## src/rtl/pulse_stretcher.sv

```systemverilog
// pulse_stretcher: turns single-cycle ticks into level pulses of programmable length,
// separated by at least GAP low cycles, queuing or retriggering on overlapping ticks.
module pulse_stretcher #(
    parameter int W      = 8,
    parameter int GAP    = 1,
    parameter int PEND_W = 2
) (
    input  logic         clk,
    input  logic         rst,
    input  logic         tick,
    input  logic [W-1:0] len,
    input  logic         retrig,
    output logic         sig,
    output logic         busy,
    output logic         done,
    output logic         overflow
);
    typedef enum logic [1:0] {IDLE, HIGH, LOW_GAP} state_t;
    state_t            r_state;
    logic [W-1:0]      r_cnt;
    logic [7:0]        r_gcnt;
    logic [PEND_W-1:0] r_pend;
    logic [W-1:0]      w_load;
    logic              w_queue;
    assign w_load  = (len == '0) ? '0 : len - 1'b1;
    assign w_queue = tick && ((r_state == HIGH && !retrig) || (r_state == LOW_GAP && r_gcnt != '0));
    assign busy    = r_state != IDLE;
    always_ff @(posedge clk or posedge rst) begin
        if (rst) begin
            r_state  <= IDLE;
            r_cnt    <= '0;
            r_gcnt   <= '0;
            r_pend   <= '0;
            sig      <= 1'b0;
            done     <= 1'b0;
            overflow <= 1'b0;
        end else begin
            done     <= 1'b0;
            overflow <= 1'b0;
            // a saturated queue drops the tick and reports it
            if (w_queue) begin
                if (&r_pend) overflow <= 1'b1;
                else         r_pend   <= r_pend + 1'b1;
            end
            case (r_state)
                IDLE: begin
                    if (tick) begin
                        sig     <= 1'b1;
                        r_cnt   <= w_load;
                        r_state <= HIGH;
                    end
                end
                HIGH: begin
                    if (tick && retrig) begin
                        r_cnt <= w_load;
                    end else if (r_cnt == '0) begin
                        sig     <= 1'b0;
                        done    <= 1'b1;
                        r_gcnt  <= 8'(GAP - 1);
                        r_state <= LOW_GAP;
                    end else begin
                        r_cnt <= r_cnt - 1'b1;
                    end
                end
                LOW_GAP: begin
                    if (r_gcnt != '0) begin
                        r_gcnt <= r_gcnt - 1'b1;
                    end else if (tick || r_pend != '0) begin
                        sig     <= 1'b1;
                        r_cnt   <= w_load;
                        r_state <= HIGH;
                        if (!tick) r_pend <= r_pend - 1'b1;
                    end else begin
                        r_state <= IDLE;
                    end
                end
                default: r_state <= IDLE;
            endcase
        end
    end
endmodule
```

## config.mk

```make
export PLATFORM = ihp-sg13g2
export DESIGN_NAME = pulse_stretcher
export DESIGN_NICKNAME = d
export VERILOG_FILES = /design/src/rtl/pulse_stretcher.sv
export SDC_FILE = /design/constraint.sdc
export NUM_CORES = 1
export LEC_CHECK = 0
export BUFFER_PORTS_ARGS = -buffer_cell sg13g2_buf_2
export CORE_MARGIN = 35
export CORE_UTILIZATION = 63
export CTS_CLUSTER_SIZE = 6
export DETAILED_ROUTE_END_ITERATION = 6
export GPL_TIMING_DRIVEN = 0
export PLACE_DENSITY_LB_ADDON = 0.2
export SLEW_MARGIN = 20
export SYNTH_ARGS = -nofsm -noshare
export SYNTH_HDL_FRONTEND = slang
export SYNTH_SLANG_ARGS = --single-unit
```

## constraint.sdc

```tcl
create_clock -name clk -period 1.85 [get_ports clk]
set_input_delay 0.2775 -clock clk [delete_from_list [all_inputs] [get_ports clk]]
set_output_delay 0.2775 -clock clk [all_outputs]
set_load 0.01 [all_outputs]
```

# [After elaboration in Yosys (flattened, before gate mapping)]
# Cells that the tools add are included.
[totals] ff_bits=23 output_inout_bits=4 in_bits=12
[classes] n_addsub=5 eq_ne=9 muxes=34 reduce_logical=20
[op_table] cell="$mux W8" count=9
[op_table] cell="$pmux W8 S3" count=1
[op_table] cell="$sub A8 B1 Y8 const B" count=3
[op_table] cell="$mux W2" count=10
[op_table] cell="$logic_not A8 Y1" count=2
[op_table] cell="$pmux W8 S2" count=1
[op_table] cell="$mux W1" count=11
[op_table] cell="$reduce_and A4 Y1" count=2
[op_table] cell="$reduce_bool A8 Y1" count=1
[op_table] cell="$ne A2 B1 Y1 const B" count=3
[op_table] cell="$ne A2 B2 Y1 const B" count=3
[op_table] cell="$pmux W2 S3" count=1
[op_table] cell="$reduce_and A6 Y1" count=1
[op_table] cell="$reduce_bool A2 Y1" count=3
[op_table] cell="$reduce_and A5 Y1" count=1
[op_table] cell="$logic_and A1 B1 Y1" count=4
[op_table] cell="$ne A3 B3 Y1 const B" count=1
[op_table] cell="$pmux W1 S3" count=1
[op_table] cell="$reduce_bool A3 Y1" count=1
[op_table] cell="$add A2 B1 Y2 const B" count=1
[op_table] cell="$eq A2 B1 Y1 const B" count=1
[op_table] cell="$eq A2 B2 Y1 const B" count=1
[op_table] cell="$logic_not A2 Y1" count=1
[op_table] cell="$logic_or A1 B1 Y1" count=2
[op_table] cell="other kinds (3)" count=3

# [Logic depth before layout (Yosys ltp)]
# Gate-level depths: netlist of run 1.
[depth] depth_word=9 ltp_mapped=7

# [Worst setup path before layout of run 1]
# No wires, ideal clock.
[synth_path] path_type="register to register" startpoint="register r_gcnt[3]" endpoint="register r_cnt[0]" synth_period_minus_slack_ps=1056 stages_incl_launch_ff=7 t_arrival_ps=937 path_slack_ps=794 path_cell_list="dfrbpq_1 nor4_2 a21o_2 nand3_1 buf_8 a21o_1 a21o_1"
[synth_between] elab_chain_cells=3
[synth_rtl] element="start, declared" line="21" rtl="logic [7:0] r_gcnt;"
[synth_rtl] element="start signal, assigned" line="59" rtl="r_gcnt <= 8'(GAP - 1);"
[synth_rtl] element="start signal, assigned" line="67" rtl="r_gcnt <= r_gcnt - 1'b1;"
[synth_rtl] element="$reduce_bool A8 Y1" line="66" rtl="if (r_gcnt != '0) begin"
[synth_rtl] element="$ne A2 B2 Y1 (no source line)"
[synth_rtl] element="$reduce_and A5 Y1 (no source line)"
[synth_rtl] element="end signal, assigned" line="55" rtl="r_cnt <= w_load;"
[synth_rtl] element="end signal, assigned" line="62" rtl="r_cnt <= r_cnt - 1'b1;"
[synth_rtl] element="end signal, assigned" line="70" rtl="r_cnt <= w_load;"
[synth_rtl] element="end, declared" line="20" rtl="logic [W-1:0] r_cnt;"
# Every way passes these cells.
# A chain may end at the register's enable or synchronous reset.

# [Worst setup path after layout of run 1]
[layout_path] startpoint="register r_state[1]" endpoint="register r_cnt[3]"
[layout_between] elab_chain_cells=3
[layout_rtl] element="start, declared" line="19" rtl="state_t r_state;"
[layout_rtl] element="start signal, assigned" line="30" rtl="r_state <= IDLE;"
[layout_rtl] element="start signal, assigned" line="50" rtl="r_state <= HIGH;"
[layout_rtl] element="start signal, assigned" line="60" rtl="r_state <= LOW_GAP;"
[layout_rtl] element="$eq A2 B1 Y1 (tied with other cells)" line="45" rtl="case (r_state)"
[layout_rtl] element="$ne A3 B3 Y1 (no source line) (tied with other cells)"
[layout_rtl] element="$reduce_and A5 Y1 (no source line)"
[layout_rtl] element="end signal, assigned" line="49" rtl="r_cnt <= w_load;"
[layout_rtl] element="end signal, assigned" line="55"
[layout_rtl] element="end signal, assigned" line="62"
# Several ways; a longest one is shown, not always the timed one.

==> results.rst, run 1 <==
.. list-table::
   :header-rows: 1

   * - Metric
     - Value
   * - CTS sink cnt
     - 23
   * - ANT cells
     - 0
   * - Synthesized instance count
     - 169
   * - Number of nets in the final layout
     - 210
   * - Number of instances in the placed design
     - 191
   * - IR Drop Worst-Case VDD
     - 0.00393 V
   * - Largest stage delay, worst path
     - 190 ps
   * - Final count of pins violating max slew
     - 0
   * - Post-DP HPWL
     - 3.83 mm
   * - Vias after detailed routing
     - 1315
   * - Worst setup slack after layout
     - 465 ps
   * - Core ar.
     - 3830 sq um
   * - Hold Startpoint
     - r_gcnt[7]
   * - Data required time at the worst endpoint
     - 1940 ps
   * - Setup repair after global routing missed its margin
     - false
   * - Slowest cell on crit path
     - dfrbpq_1
   * - Vias per cell
     - 6.68
   * - Compound-gate portion of the synthesized area
     - 0.194
   * - Clock buffers created by TritonCTS
     - 5
   * - Core Rows
     - 16
   * - Number of DRC markers after the initial detailed-route iteration
     - 109
   * - Final Non-Filler Cells
     - 197
   * - Total grt overflow
     - 0
   * - Critical Path Sink Type
     - flip-flop
   * - TritonCTS clock tree
     - built
   * - Sequential element share of the synthesized area
     - 0.440
   * - H-tree lvl count
     - 2
   * - Layout Skew
     - 11.7 ps
   * - Drt wl/cell
     - 24.3 um
   * - Initial core utilization
     - 0.668
   * - CTS clock-pin slew for the worst setup and hold paths
     - 70 ps
   * - Detailed Routing Iterations Pass 1
     - 4
   * - Combinational family with the most area after synthesis
     - simple AND/OR/NAND/NOR gates
   * - Signed area change from the synthesized netlist to the final layout
     - 9.29%
   * - Clk Latency, worst-skew pair
     - 200 ps
   * - Cells along the critical path
     - buf_2 > buf_1 > nand2b_1 > nor2b_1 > buf_2 > buf_1 > nand3_1 > o21ai_1 > a21oi_1
   * - Post-route cell area
     - 2800 sq um
   * - Synth Area per Inst
     - 15.1 sq um
   * - Net Count, Synth
     - 181
   * - Post-synthesis xor/xnor area fraction
     - 0.0113
   * - Number of gates resized after CTS
     - 0
   * - Share of cells above drive strength 1
     - 0.173
   * - Die Area
     - 17900 sq um
   * - Tightest Pin Transition
     - 344 ps
   * - Worst slew slack as a fraction of its limit
     - 0.863
   * - Status
     - complete, no violations
   * - Worst setup slack for register-to-register paths
     - 470 ps
   * - Final Hold Fails
     - 0
   * - Y dimension of the die
     - 134 um
   * - Leakage power
     - 81.4 nW
   * - Overall fraction of global-route tracks in use
     - 0.0370
   * - Cell Pwr Density
     - 498 nW/um^2
   * - Ports placed on the boundary
     - 16
   * - Maximum number of pins on one net before global-route repair
     - 9
   * - Initial antenna violation count
     - 0
   * - Cell at the root of the clock tree
     - buf_2
   * - Buffers added on ports
     - 15
   * - Number of flip-flops and latches in the synthesized netlist
     - 23
   * - Endpoint arrival time on the critical path
     - 1480 ps
   * - Count of hold-fix buffers inserted at cts
     - 0
   * - Path category of the worst min-delay check
     - flip-flop to flip-flop
   * - Category of cells accounting for the largest share of critical-path delay
     - buffers and inverters
   * - Worst Setup SP
     - r_state[1]
   * - Sum of routed wire length over all layers
     - 4.78 mm
   * - First-pass GRT wire length
     - 7.57 mm
   * - Time the worst path needs with I/O delays and setup
     - 1380 ps
   * - Clk buf depth
     - 2
   * - Simple-gate share of the synthesized area
     - 0.279
   * - Number of max-fanout violations in the final report
     - 0
   * - Category of the critical setup timing path
     - flip-flop to flip-flop
   * - Final Cycle Share
     - 0.748
   * - Num tapcells
     - 0
   * - Launch instance of the worst register-to-register path
     - r_state[1]
   * - Setup tns final
     - 0 ps
   * - Setup WS pre-CTS
     - 497 ps
   * - Critical Path Start Type
     - flip-flop
   * - Last weighted congestion value of the routability-driven placer
     - 0.461
   * - Post-synthesis mux area share
     - 0.0284
   * - Post-detailed-route DRC marker count
     - 0
   * - Post-synthesis instance area
     - 2560 sq um
   * - Vias in the first global route
     - 1247
   * - Maximum capacitance violations
     - 0
   * - Final setup violation count
     - 0
   * - Critical path fanouts, max
     - 8
   * - Buffers & Inverters on Critical Path
     - 4
   * - Post-CTS setup buffer count
     - 0
   * - Placed Instance Area
     - 2750 sq um
   * - Library cells used by synthesis
     - 31
   * - YS warnings
     - 1
   * - Number of antenna-violating nets in the routed design
     - 0
   * - Horizontal die dimension
     - 134 um
   * - Fmax
     - 0.722 GHz
## per-stage QoR
stage | utilization | total power [W] | hold WS, ps
finish | 0.730 | 0.00139 | 319
global placement | 0.703 | 0.00122 | 296
detailed placement | 0.716 | 0.00124 | 299
global route | 0.730 | 0.00147 | 329
floorplan | - | 0.00115 | 275
CTS | 0.730 | 0.00140 | 315
## kinds of logic after synthesis
family,count (synthesis)
mux,4
simple gates,75
xor+xnor,2
compound gates,49
flops,23
buf+inv,16
## cell usage in the layout, fill, tap and decap left out, types with 7 or more instances in the layout
cell type	n
a21oi_1	12
buf_1	7
buf_2	22
dfrbpq_1	23
inv_1	12
nand2_1	15
nand2b_1	8
nor2_1	16
o21ai_1	23
## worst paths after layout
kind / to / cells after the start
max reg2reg: r_cnt[3] / 9
max: r_cnt[3] / 9
min reg2reg: r_gcnt[7] / 1
max in group asynchronous: r_gcnt[2] / 4
min in group asynchronous: sig / 3
min: r_gcnt[7] / 1
## layer usage
metal | wire, um | part of all wire | GRT usage
Metal5 | 2 | 0.00042 | 0
Metal4 | 218 | 0.046 | 0
Metal3 | 1830 | 0.38 | 0.0517
Metal2 | 2740 | 0.57 | 0.102
## worst reg2reg max path: stages (launching register included)
cell	delay, ps
dfrbpq_1	190
buf_2	90
buf_1	140
nand2b_1	140
nor2b_1	160
buf_2	140
buf_1	170
nand3_1	130
o21ai_1	60
a21oi_1	80
## synth_stat cells
cell      count  area share
dfrbpq_1     23        0.44
o21ai_1      23       0.082
nor2_1       16       0.045
nand2_1      15       0.043
a21oi_1      12       0.043
inv_1        11       0.023
nand2b_1      8       0.028
a21o_1        6       0.030
nand3_1       6       0.021
nor3_1        6       0.021
and2_1        5       0.018
nor4_2        5       0.043
a22oi_1       4       0.017
mux2_1        4       0.028
nor4_1        3       0.013
a221oi_1      2       0.011
buf_2         2      0.0071
nor2b_1       2      0.0071
or2_1         2      0.0071
or3_1         2      0.0099
xor2_1        2       0.011
a21o_2        1      0.0057
a21oi_2       1      0.0057
and2_2        1      0.0043
and3_1        1      0.0050
buf_8         1      0.0092
inv_2         1      0.0028
inv_4         1      0.0043
nand2_2       1      0.0043
nand4_1       1      0.0043
or4_1         1      0.0057
## registers in the layout, summed over array words and instances (netlist names)
register	count
done	1
overflow	1
r_cnt	8
r_gcnt	8
r_pend	2
r_state	2
sig	1
## cell type report
class / instances / area (sq um)
inverters: 13 / 78.0
plain buffers: 3 / 41.7
multi-input cells: 130 / 1310
flip-flops and latches: 23 / 1130
clock inverters: 1 / 5.44
repair buffers: 22 / 187
fillers: 173 / 1040
clock buffers: 5 / 45.4
## power by group
| part | internal [W] | switching (W) |
|---|---|---|
| logic | 0.000143 | 0.000161 |
| registers | 0.000843 | 0.0000875 |
| clock network | 0.0000558 | 0.000101 |
| total | 0.00104 | 0.000350 |
Power figures use the tool's default switching activity.
==> run 2, diff against run 1 <==
--- a/config.mk
+++ b/config.mk
@@ -5,9 +5,10 @@
 export SDC_FILE = /design/constraint.sdc
 export NUM_CORES = 1
 export LEC_CHECK = 0
+export ABC_AREA = 1
 export BUFFER_PORTS_ARGS = -buffer_cell sg13g2_buf_2
 export CORE_MARGIN = 35
-export CORE_UTILIZATION = 63
+export CORE_UTILIZATION = 57
 export CTS_CLUSTER_SIZE = 6
 export DETAILED_ROUTE_END_ITERATION = 6
 export GPL_TIMING_DRIVEN = 0
==> constraint.sdc (replaced) <==
create_clock -name clk -period 1.3 [get_ports clk]
set_input_delay 0.195 -clock clk [delete_from_list [all_inputs] [get_ports clk]]
set_output_delay 0.195 -clock clk [all_outputs]
set_load 0.01 [all_outputs]
==> results.rst, run 2 <==
.. list-table::
   :header-rows: 1

   * - Metric
     - Value
   * - Status
     - complete, no violations (unchanged)
   * - Ports placed on the boundary
     - 16 (unchanged)
   * - Endpoint arrival time on the critical path
     - 1350 ps (was 1480 ps)
   * - Final Cycle Share
     - 0.975 (was 0.748)
   * - Largest area contributor in the synthesized netlist
     - dfrbpq_1 (unchanged)
   * - Final setup violation count
     - 0 (unchanged)
   * - Count of hold-fix buffers inserted at cts
     - 0 (unchanged)
   * - Category of the critical setup timing path
     - flip-flop to flip-flop (unchanged)
   * - Category of cells accounting for the largest share of critical-path delay
     - simple AND/OR/NAND/NOR gates (was buffers and inverters)
   * - Y dimension of the die
     - 134 um (about the same)
   * - Final Hold Fails
     - 0 (unchanged)
   * - Setup repair after global routing missed its margin
     - true (was false)
   * - H-tree lvl count
     - 2 (unchanged)
   * - Critical Path Sink Type
     - flip-flop (unchanged)
   * - Num tapcells
     - 0 (unchanged)
   * - Critical path fanouts, max
     - 8 (unchanged)
   * - Core ar.
     - 3860 sq um (was 3830 sq um)
   * - Time the worst path needs with I/O delays and setup
     - 1270 ps (was 1380 ps)
   * - Die Area
     - 18000 sq um (was 17900 sq um)
   * - Buffers added on ports
     - 15 (unchanged)
   * - Number of fill cells in the layout
     - 170 (was 173)
   * - CTS clock-pin slew for the worst setup and hold paths
     - 70 ps (about the same)
   * - Maximum number of pins on one net before global-route repair
     - 9 (unchanged)
   * - YS warnings
     - 1 (unchanged)
   * - Clk Latency, worst-skew pair
     - 200 ps (about the same)
   * - Number of max-fanout violations in the final report
     - 0 (unchanged)
   * - Overall fraction of global-route tracks in use
     - 0.0338 (was 0.0370)
   * - Maximum capacitance violations
     - 0 (unchanged)
   * - Initial antenna violation count
     - 0 (unchanged)
   * - Post-DP HPWL
     - 3.26 mm (was 3.83 mm)
   * - Synth Area per Inst
     - 14.2 sq um (was 15.1 sq um)
   * - Cell at the root of the clock tree
     - buf_2 (unchanged)
   * - Largest stage delay, worst path
     - 200 ps (was 190 ps)
   * - Most frequent cells in the layout
     - 29 x buf_1, 23 x nand2_1, 23 x buf_2, 22 x inv_1, 18 x a21oi_1 (was 23 x o21ai_1, 23 x dfrbpq_1, 22 x buf_2, 16 x nor2_1, 15 x nand2_1)
   * - Fmax
     - 0.789 GHz (was 0.722 GHz)
   * - Dominant cells by area after synthesis
     - dfrbpq_1 48%, nand2_1 9.2%, a21oi_1 7.3% (was dfrbpq_1 44%, o21ai_1 8.2%, nor2_1 4.5%)
   * - Final Non-Filler Cells
     - 222 (was 197)
   * - Post-detailed-route DRC marker count
     - 0 (unchanged)
   * - Number of nets in the final layout
     - 235 (was 210)
   * - Number of antenna-violating nets in the routed design
     - 0 (unchanged)
   * - Global Route Metal2 Usage
     - 0.0890 (was 0.102)
   * - Core Rows
     - 16 (unchanged)
   * - Sequential element share of the synthesized area
     - 0.478 (was 0.440)
   * - Initial core utilization
     - 0.610 (was 0.668)
   * - Share of cells above drive strength 1
     - 0.234 (was 0.173)
   * - Total grt overflow
     - 0 (unchanged)
   * - Number of flip-flops and latches in the synthesized netlist
     - 23 (unchanged)
   * - Post-route cell area
     - 2920 sq um (was 2800 sq um)
   * - Library cells used by synthesis
     - 23 (was 31)
   * - Crit-path most repeated cell
     - nand3_1
   * - Final count of pins violating max slew
     - 0 (unchanged)
   * - Horizontal die dimension
     - 134 um (about the same)
   * - IR Drop Worst-Case VDD
     - 0.00842 V (was 0.00393 V)
   * - Buffers & Inverters on Critical Path
     - 3 (was 4)
   * - Slowest cell on crit path
     - dfrbpq_2 (was dfrbpq_1)
   * - Detailed Routing Iterations Pass 1
     - 4 (unchanged)
   * - Drt wl/cell
     - 20.2 um (was 24.3 um)
   * - Vias after detailed routing
     - 1257 (was 1315)
   * - ANT cells
     - 0 (unchanged)
   * - Clk buf depth
     - 2 (unchanged)
   * - CTS sink cnt
     - 23 (unchanged)
   * - Largest registers
     - r_cnt (8), r_gcnt (8) (unchanged)
   * - Net Count, Synth
     - 178 (was 181)
   * - End-of-flow core utilization
     - 0.756 (was 0.730)
   * - Path category of the worst min-delay check
     - primary input to flip-flop (was flip-flop to flip-flop)
   * - Synthesized instance count
     - 166 (was 169)
   * - Sum of routed wire length over all layers
     - 4.48 mm (was 4.78 mm)
   * - Final Power
     - 0.00250 W (was 0.00139 W)
   * - Cells along the critical path
     - nor2_2 > nand3_1 > nor3_2 > nand3_1 > buf_4 > a21oi_2 > nand3_1 > buf_4 > buf_8 > o21ai_1 (was buf_2 > buf_1 > nand2b_1 > nor2b_1 > buf_2 > buf_1 > nand3_1 > o21ai_1 > a21oi_1)
   * - Clock buffers created by TritonCTS
     - 5 (unchanged)
   * - Metal4 track utilization from global routing
     - 0 (unchanged)
   * - Signed area change from the synthesized netlist to the final layout
     - 23.9% (was 9.29%)
   * - Area fraction of the dominant cell type after synthesis
     - 0.478 (was 0.440)
   * - Highest-utilization routing layer at the global route stage
     - Metal2 (unchanged)
   * - Leakage power
     - 77.3 nW (was 81.4 nW)
   * - TritonCTS clock tree
     - built (unchanged)
   * - Most common cell in the synthesized netlist
     - nand2_1
   * - Data required time at the worst endpoint
     - 1380 ps (was 1940 ps)
   * - Post-synthesis instance area
     - 2360 sq um (was 2560 sq um)
   * - Number of DRC markers after the initial detailed-route iteration
     - 99 (was 109)
   * - Critical Path Start Type
     - flip-flop (unchanged)
   * - Tightest Pin Transition
     - 321 ps (was 344 ps)
   * - Number of instances in the placed design
     - 188 (was 191)
   * - Setup tns final
     - 0 ps (unchanged)
   * - Layout Skew
     - 8.81 ps (was 11.7 ps)
   * - Vias per cell
     - 5.66 (was 6.68)
   * - Commonest register cell after synthesis
     - dfrbpq_1 (unchanged)
   * - Vias in the first global route
     - 1206 (was 1247)
   * - Cell Pwr Density
     - 857 nW/um^2 (was 498 nW/um^2)
   * - Fraction of Metal3 tracks used by global routing
     - 0.0505 (was 0.0517)
   * - Last weighted congestion value of the routability-driven placer
     - 0.497 (was 0.461)
   * - Placed Instance Area
     - 2540 sq um (was 2750 sq um)
   * - Leading post-synthesis cells by instance count
     - 30 x nand2_1, 23 x dfrbpq_1, 22 x inv_1 (was 23 x dfrbpq_1, 23 x o21ai_1, 16 x nor2_1)
   * - Most frequent standard cell in the layout excluding fill and tap cells
     - buf_1
   * - Worst slew slack as a fraction of its limit
     - 0.872 (was 0.863)
   * - First-pass GRT wire length
     - 7.03 mm (was 7.57 mm)
==> run 2: cell types whose count changed after synthesis, moves of 4 or more <==
cell / delta
mux2_1: -4
a21o_1: -5
nor4_2: -5
o21ai_1: -10
xnor2_1: +7
inv_1: +11
nand2_1: +15
nor3_1: -4
and2_1: -4
nand2b_1: -4
a21oi_1: +7
==> run 2: area by class of cell <==
cell class                      instances  area, sq um  area share
Multi-Input combinational cell        119         1130       0.389
Buffer                                  2         23.6     0.00808
Clock inverter                          1         5.44     0.00187
Sequential cell                        23         1140       0.390
Clock buffer                            5         45.4      0.0155
Inverter                               22          122      0.0417
Timing Repair Buffer                   50          450       0.154
==> run 2: worst paths after layout <==
kind | start | to | depth (start not counted) | slack (ps)
worst max-delay path | r_gcnt[1] | r_cnt[3] | 10 | 30
worst max register to register | r_gcnt[1] | r_cnt[3] | 10 | 30
worst min register to register | r_gcnt[2] | r_gcnt[2] | 1 | 280
max in group asynchronous | rst | r_gcnt[7] | 4 | 650
min in group asynchronous | rst | r_state[1] | 3 | 350
worst min-delay path | len[0] | r_cnt[0] | 4 | 240
==> run 2: worst reg2reg max path, delay by kind of cell, from the launching register on <==
| family | cells | stage delay [ps] |
|---|---|---|
| DFF | 1 | 200 |
| and+or+nand+nor | 5 | 480 |
| AOI/OAI and AO/OA | 2 | 180 |
| buffers and inverters | 3 | 290 |
==> run 2: report_power, final <==
group | total (W) | internal [W] | switching, W
clock network | 0.000221 | 0.0000792 | 0.000141
registers | 0.00146 | 0.00134 | 0.000122
logic | 0.000820 | 0.000395 | 0.000426
total | 0.00250 | 0.00181 | 0.000689
==> run 2: timing repair <==
action / 4_1_cts / 5_1_grt
setup endpoints to repair: 22 / 21
gates resized for setup: 19 / 10
endpoints found under the hold margin: 0 / 0
pin swaps: 16 / 12
setup buffers: 29 / 5
==> run 2: kinds of logic after synthesis <==
kind of cell	share of synthesized area
and+or+nand+nor	0.260
AOI/OAI and AO/OA	0.158
buffers and inverters	0.0609
DFF	0.478
xor gates and xnor gates	0.0431
==> run 2: metal layers <==
metal,up-vias,wire length (um)
Metal5,-,0
Metal1,679,-
Metal4,0,178
Metal2,537,2470
Metal3,41,1830
==> run 2: metrics by stage <==
stage	hold WS (ps)	setup WS (ps)
2_1_floorplan	249	42.9
6_report	243	32.0
3_5_place_dp	265	-372
4_1_cts	230	-7.98
3_3_place_gp	262	-148
5_1_grt	238	-58.3
==> run 3, diff against run 2 <==
--- a/config.mk
+++ b/config.mk
@@ -5,10 +5,10 @@
 export SDC_FILE = /design/constraint.sdc
 export NUM_CORES = 1
 export LEC_CHECK = 0
-export ABC_AREA = 1
+export ABC_AREA = 0
 export BUFFER_PORTS_ARGS = -buffer_cell sg13g2_buf_2
 export CORE_MARGIN = 35
-export CORE_UTILIZATION = 57
+export CORE_UTILIZATION = 58
 export CTS_CLUSTER_SIZE = 6
 export DETAILED_ROUTE_END_ITERATION = 6
 export GPL_TIMING_DRIVEN = 0
==> results.rst, run 3 (synthesis gave the netlist of run 1 again) <==
.. list-table::
   :header-rows: 1

   * - Metric
     - Value
   * - ANT cells
     - 0 (unchanged)
   * - Hold Startpoint
     - tick (was len[0])
   * - Die Area
     - 18600 sq um (was 18000 sq um)
   * - Initial antenna violation count
     - 0 (unchanged)
   * - Detailed Routing Iterations Pass 1
     - 4 (unchanged)
   * - Maximum number of pins on one net before global-route repair
     - 9 (unchanged)
   * - Final Power
     - 0.00201 W (was 0.00250 W)
   * - Layout Skew
     - 10.9 ps (was 8.81 ps)
   * - Worst reg-to-reg path cell count
     - 8 (was 10)
   * - Worst Hold Path Cells
     - 3 (was 4)
   * - Clk Latency, worst-skew pair
     - 200 ps (about the same)
   * - Post-detailed-route DRC marker count
     - 0 (unchanged)
   * - Final setup violation count
     - 0 (unchanged)
   * - Clock buffers created by TritonCTS
     - 5 (unchanged)
   * - Y dimension of the die
     - 136 um (was 134 um)
   * - Number of DRC markers after the initial detailed-route iteration
     - 117 (was 99)
   * - Count of hold-fix buffers inserted at cts
     - 0 (unchanged)
   * - Category of cells accounting for the largest share of critical-path delay
     - buffers and inverters (was simple AND/OR/NAND/NOR gates)
   * - Vias after detailed routing
     - 1344 (was 1257)
   * - CTS sink cnt
     - 23 (unchanged)
   * - Horizontal die dimension
     - 136 um (was 134 um)
   * - Path category of the worst min-delay check
     - primary input to flip-flop (unchanged)
   * - Launch instance of the worst register-to-register path
     - r_state[1] (was r_gcnt[1])
   * - Most frequent standard cell in the layout excluding fill and tap cells
     - buf_2 (was buf_1)
   * - Vias per cell
     - 6.69 (was 5.66)
   * - TritonCTS clock tree
     - built (unchanged)
   * - Final count of pins violating max slew
     - 0 (unchanged)
   * - IR Drop Worst-Case VDD
     - 0.00622 V (was 0.00842 V)
   * - Min-Delay Endpoint
     - r_pend[0] (was r_cnt[0])
   * - Largest registers
     - r_cnt (8), r_gcnt (8) (unchanged)
   * - Core ar.
     - 4010 sq um (was 3860 sq um)
   * - H-tree lvl count
     - 2 (unchanged)
   * - Number of antenna-violating nets in the routed design
     - 0 (unchanged)
   * - Last weighted congestion value of the routability-driven placer
     - 0.490 (was 0.497)
   * - Num tapcells
     - 0 (unchanged)
   * - Data required time at the worst endpoint
     - 1380 ps (about the same)
   * - Buffers added on ports
     - 15 (unchanged)
   * - End of the worst register-to-register path
     - r_cnt[7] (was r_cnt[3])
   * - Category of the critical setup timing path
     - flip-flop to flip-flop (unchanged)
   * - Number of max-fanout violations in the final report
     - 0 (unchanged)
   * - Vias in the first global route
     - 1294 (was 1206)
   * - Worst Setup SP
     - r_state[1] (was r_gcnt[1])
   * - Overall fraction of global-route tracks in use
     - 0.0373 (was 0.0338)
   * - Share of cells above drive strength 1
     - 0.189 (was 0.234)
   * - Leakage power
     - 87.4 nW (was 77.3 nW)
   * - Critical Path Start Type
     - flip-flop (unchanged)
   * - Ports placed on the boundary
     - 16 (unchanged)
   * - Time the worst path needs with I/O delays and setup
     - 1230 ps (was 1270 ps)
   * - Largest stage delay, worst path
     - 180 ps (was 200 ps)
   * - Post-DP HPWL
     - 3.93 mm (was 3.26 mm)
   * - End-of-flow core utilization
     - 0.708 (was 0.756)
   * - Final Hold Fails
     - 0 (unchanged)
   * - Drt wl/cell
     - 24.8 um (was 20.2 um)
   * - Slowest cell on crit path
     - dfrbpq_1 (was dfrbpq_2)
   * - Crit-path most repeated cell
     - buf_2 (was nand3_1)
   * - Total grt overflow
     - 0 (unchanged)
   * - Number of cells on the critical path
     - 8 (was 10)
   * - Worst setup slack for register-to-register paths
     - 70 ps (was 30 ps)
   * - CTS clock-pin slew for the worst setup and hold paths
     - 60 ps (was 70 ps)
   * - Cell at the root of the clock tree
     - buf_2 (unchanged)
   * - Endpoint arrival time on the critical path
     - 1310 ps (was 1350 ps)
   * - Final Cycle Share
     - 0.948 (was 0.975)
   * - Clk buf depth
     - 2 (unchanged)
   * - Critical path fanouts, max
     - 8 (unchanged)
   * - Initial core utilization
     - 0.639 (was 0.610)
   * - Core Rows
     - 16 (unchanged)
   * - Critical Path Sink Type
     - flip-flop (unchanged)
   * - Fmax
     - 0.811 GHz (was 0.789 GHz)
   * - Most frequent cells in the layout
     - 24 x buf_2, 23 x o21ai_1, 23 x dfrbpq_1, 16 x nor2_1, 15 x nand2_1 (was 29 x buf_1, 23 x nand2_1, 23 x buf_2, 22 x inv_1, 18 x a21oi_1)
   * - First-pass GRT wire length
     - 7.81 mm (was 7.03 mm)
   * - Signed area change from the synthesized netlist to the final layout
     - 10.9% (was 23.9%)
   * - Sum of routed wire length over all layers
     - 4.99 mm (was 4.48 mm)
   * - Number of nets in the final layout
     - 214 (was 235)
   * - Cells along the critical path
     - buf_2 > buf_2 > o21ai_1 > a22oi_1 > nand3_1 > buf_8 > nor4_2 > a21o_1 (was nor2_2 > nand3_1 > nor3_2 > nand3_1 > buf_4 > a21oi_2 > nand3_1 > buf_4 > buf_8 > o21ai_1)
   * - Status
     - complete, no violations (unchanged)
   * - Buffers & Inverters on Critical Path
     - 3 (unchanged)
   * - Cell Pwr Density
     - 707 nW/um^2 (was 857 nW/um^2)
   * - Worst slew slack as a fraction of its limit
     - 0.854 (was 0.872)
   * - Maximum capacitance violations
     - 0 (unchanged)
   * - Tightest Pin Transition
     - 367 ps (was 321 ps)
[run 3: cell types whose count changed in the layout (fill, tap and decap cells not counted), moves of 7 or more]
cell | before | now
buf_1 | 29 | 9
inv_1 | 22 | 12
nand2_1 | 23 | 15
o21ai_1 | 13 | 23
xnor2_1 | 7 | 0
[run 3: power breakdown]
part,internal (W),total [W],switching (W)
clock,0.0000793,0.000220,0.000141
sequential,0.00120,0.00133,0.000130
combinational,0.000210,0.000456,0.000246
[run 3: area by class of cell]
class / count / area [sq um]
multi-input combinational: 130 / 1320
fill: 196 / 1170
sequential: 23 / 1130
timing repair buffer: 26 / 220
inverter: 13 / 78.0
clock buffer: 5 / 45.4
buffer: 3 / 41.7
clock inverter: 1 / 5.44
[run 3: repair_timing]
| action | 4_1_cts | 5_1_grt |
|---|---|---|
| endpoints found under the setup margin | 5 | 9 |
| pin swaps | 0 | 2 |
| setup buffers | 0 | 4 |
| gates resized for setup | 2 | 2 |
| endpoints found under the hold margin | 0 | 0 |
[run 3: worst min-delay path: stages]
cell      delay, ps
buf_2            90
a21oi_1          70
nand2b_1         70
[run 3: how the worst max path moves through the flow]
stage	slack [ps]	end
after detailed placement	-60	r_cnt[3]
final	70	r_cnt[7]
after global routing	-10	r_cnt[7]
after CTS	50	r_cnt[7]
after floorplan	240	r_cnt[0]
after global placement	140	r_gcnt[1]
[run 3: through the flow]
| step | hold WS, ps | cells | setup WS, ps | area, sq um | setup TNS (ps) |
|---|---|---|---|---|---|
| final | 255 | 201 | 67.2 | 2840 | 0 |
| after detailed placement | 305 | 191 | -62.0 | 2750 | -207 |
| after CTS | 235 | 197 | 48.3 | 2800 | 0 |
| after floorplan | 275 | 169 | 244 | 2560 | 0 |
| after global routing | 248 | 201 | -10.4 | 2840 | -10.4 |
| after global placement | 295 | 184 | 138 | 2690 | 0 |
[run 3: metal layers]
metal	track usage	vias up	wire length, um
Metal1	-	675	-
Metal2	0.0974	628	2750
Metal3	0.0561	41	2060
Metal4	0	0	178
Metal5	0	-	0
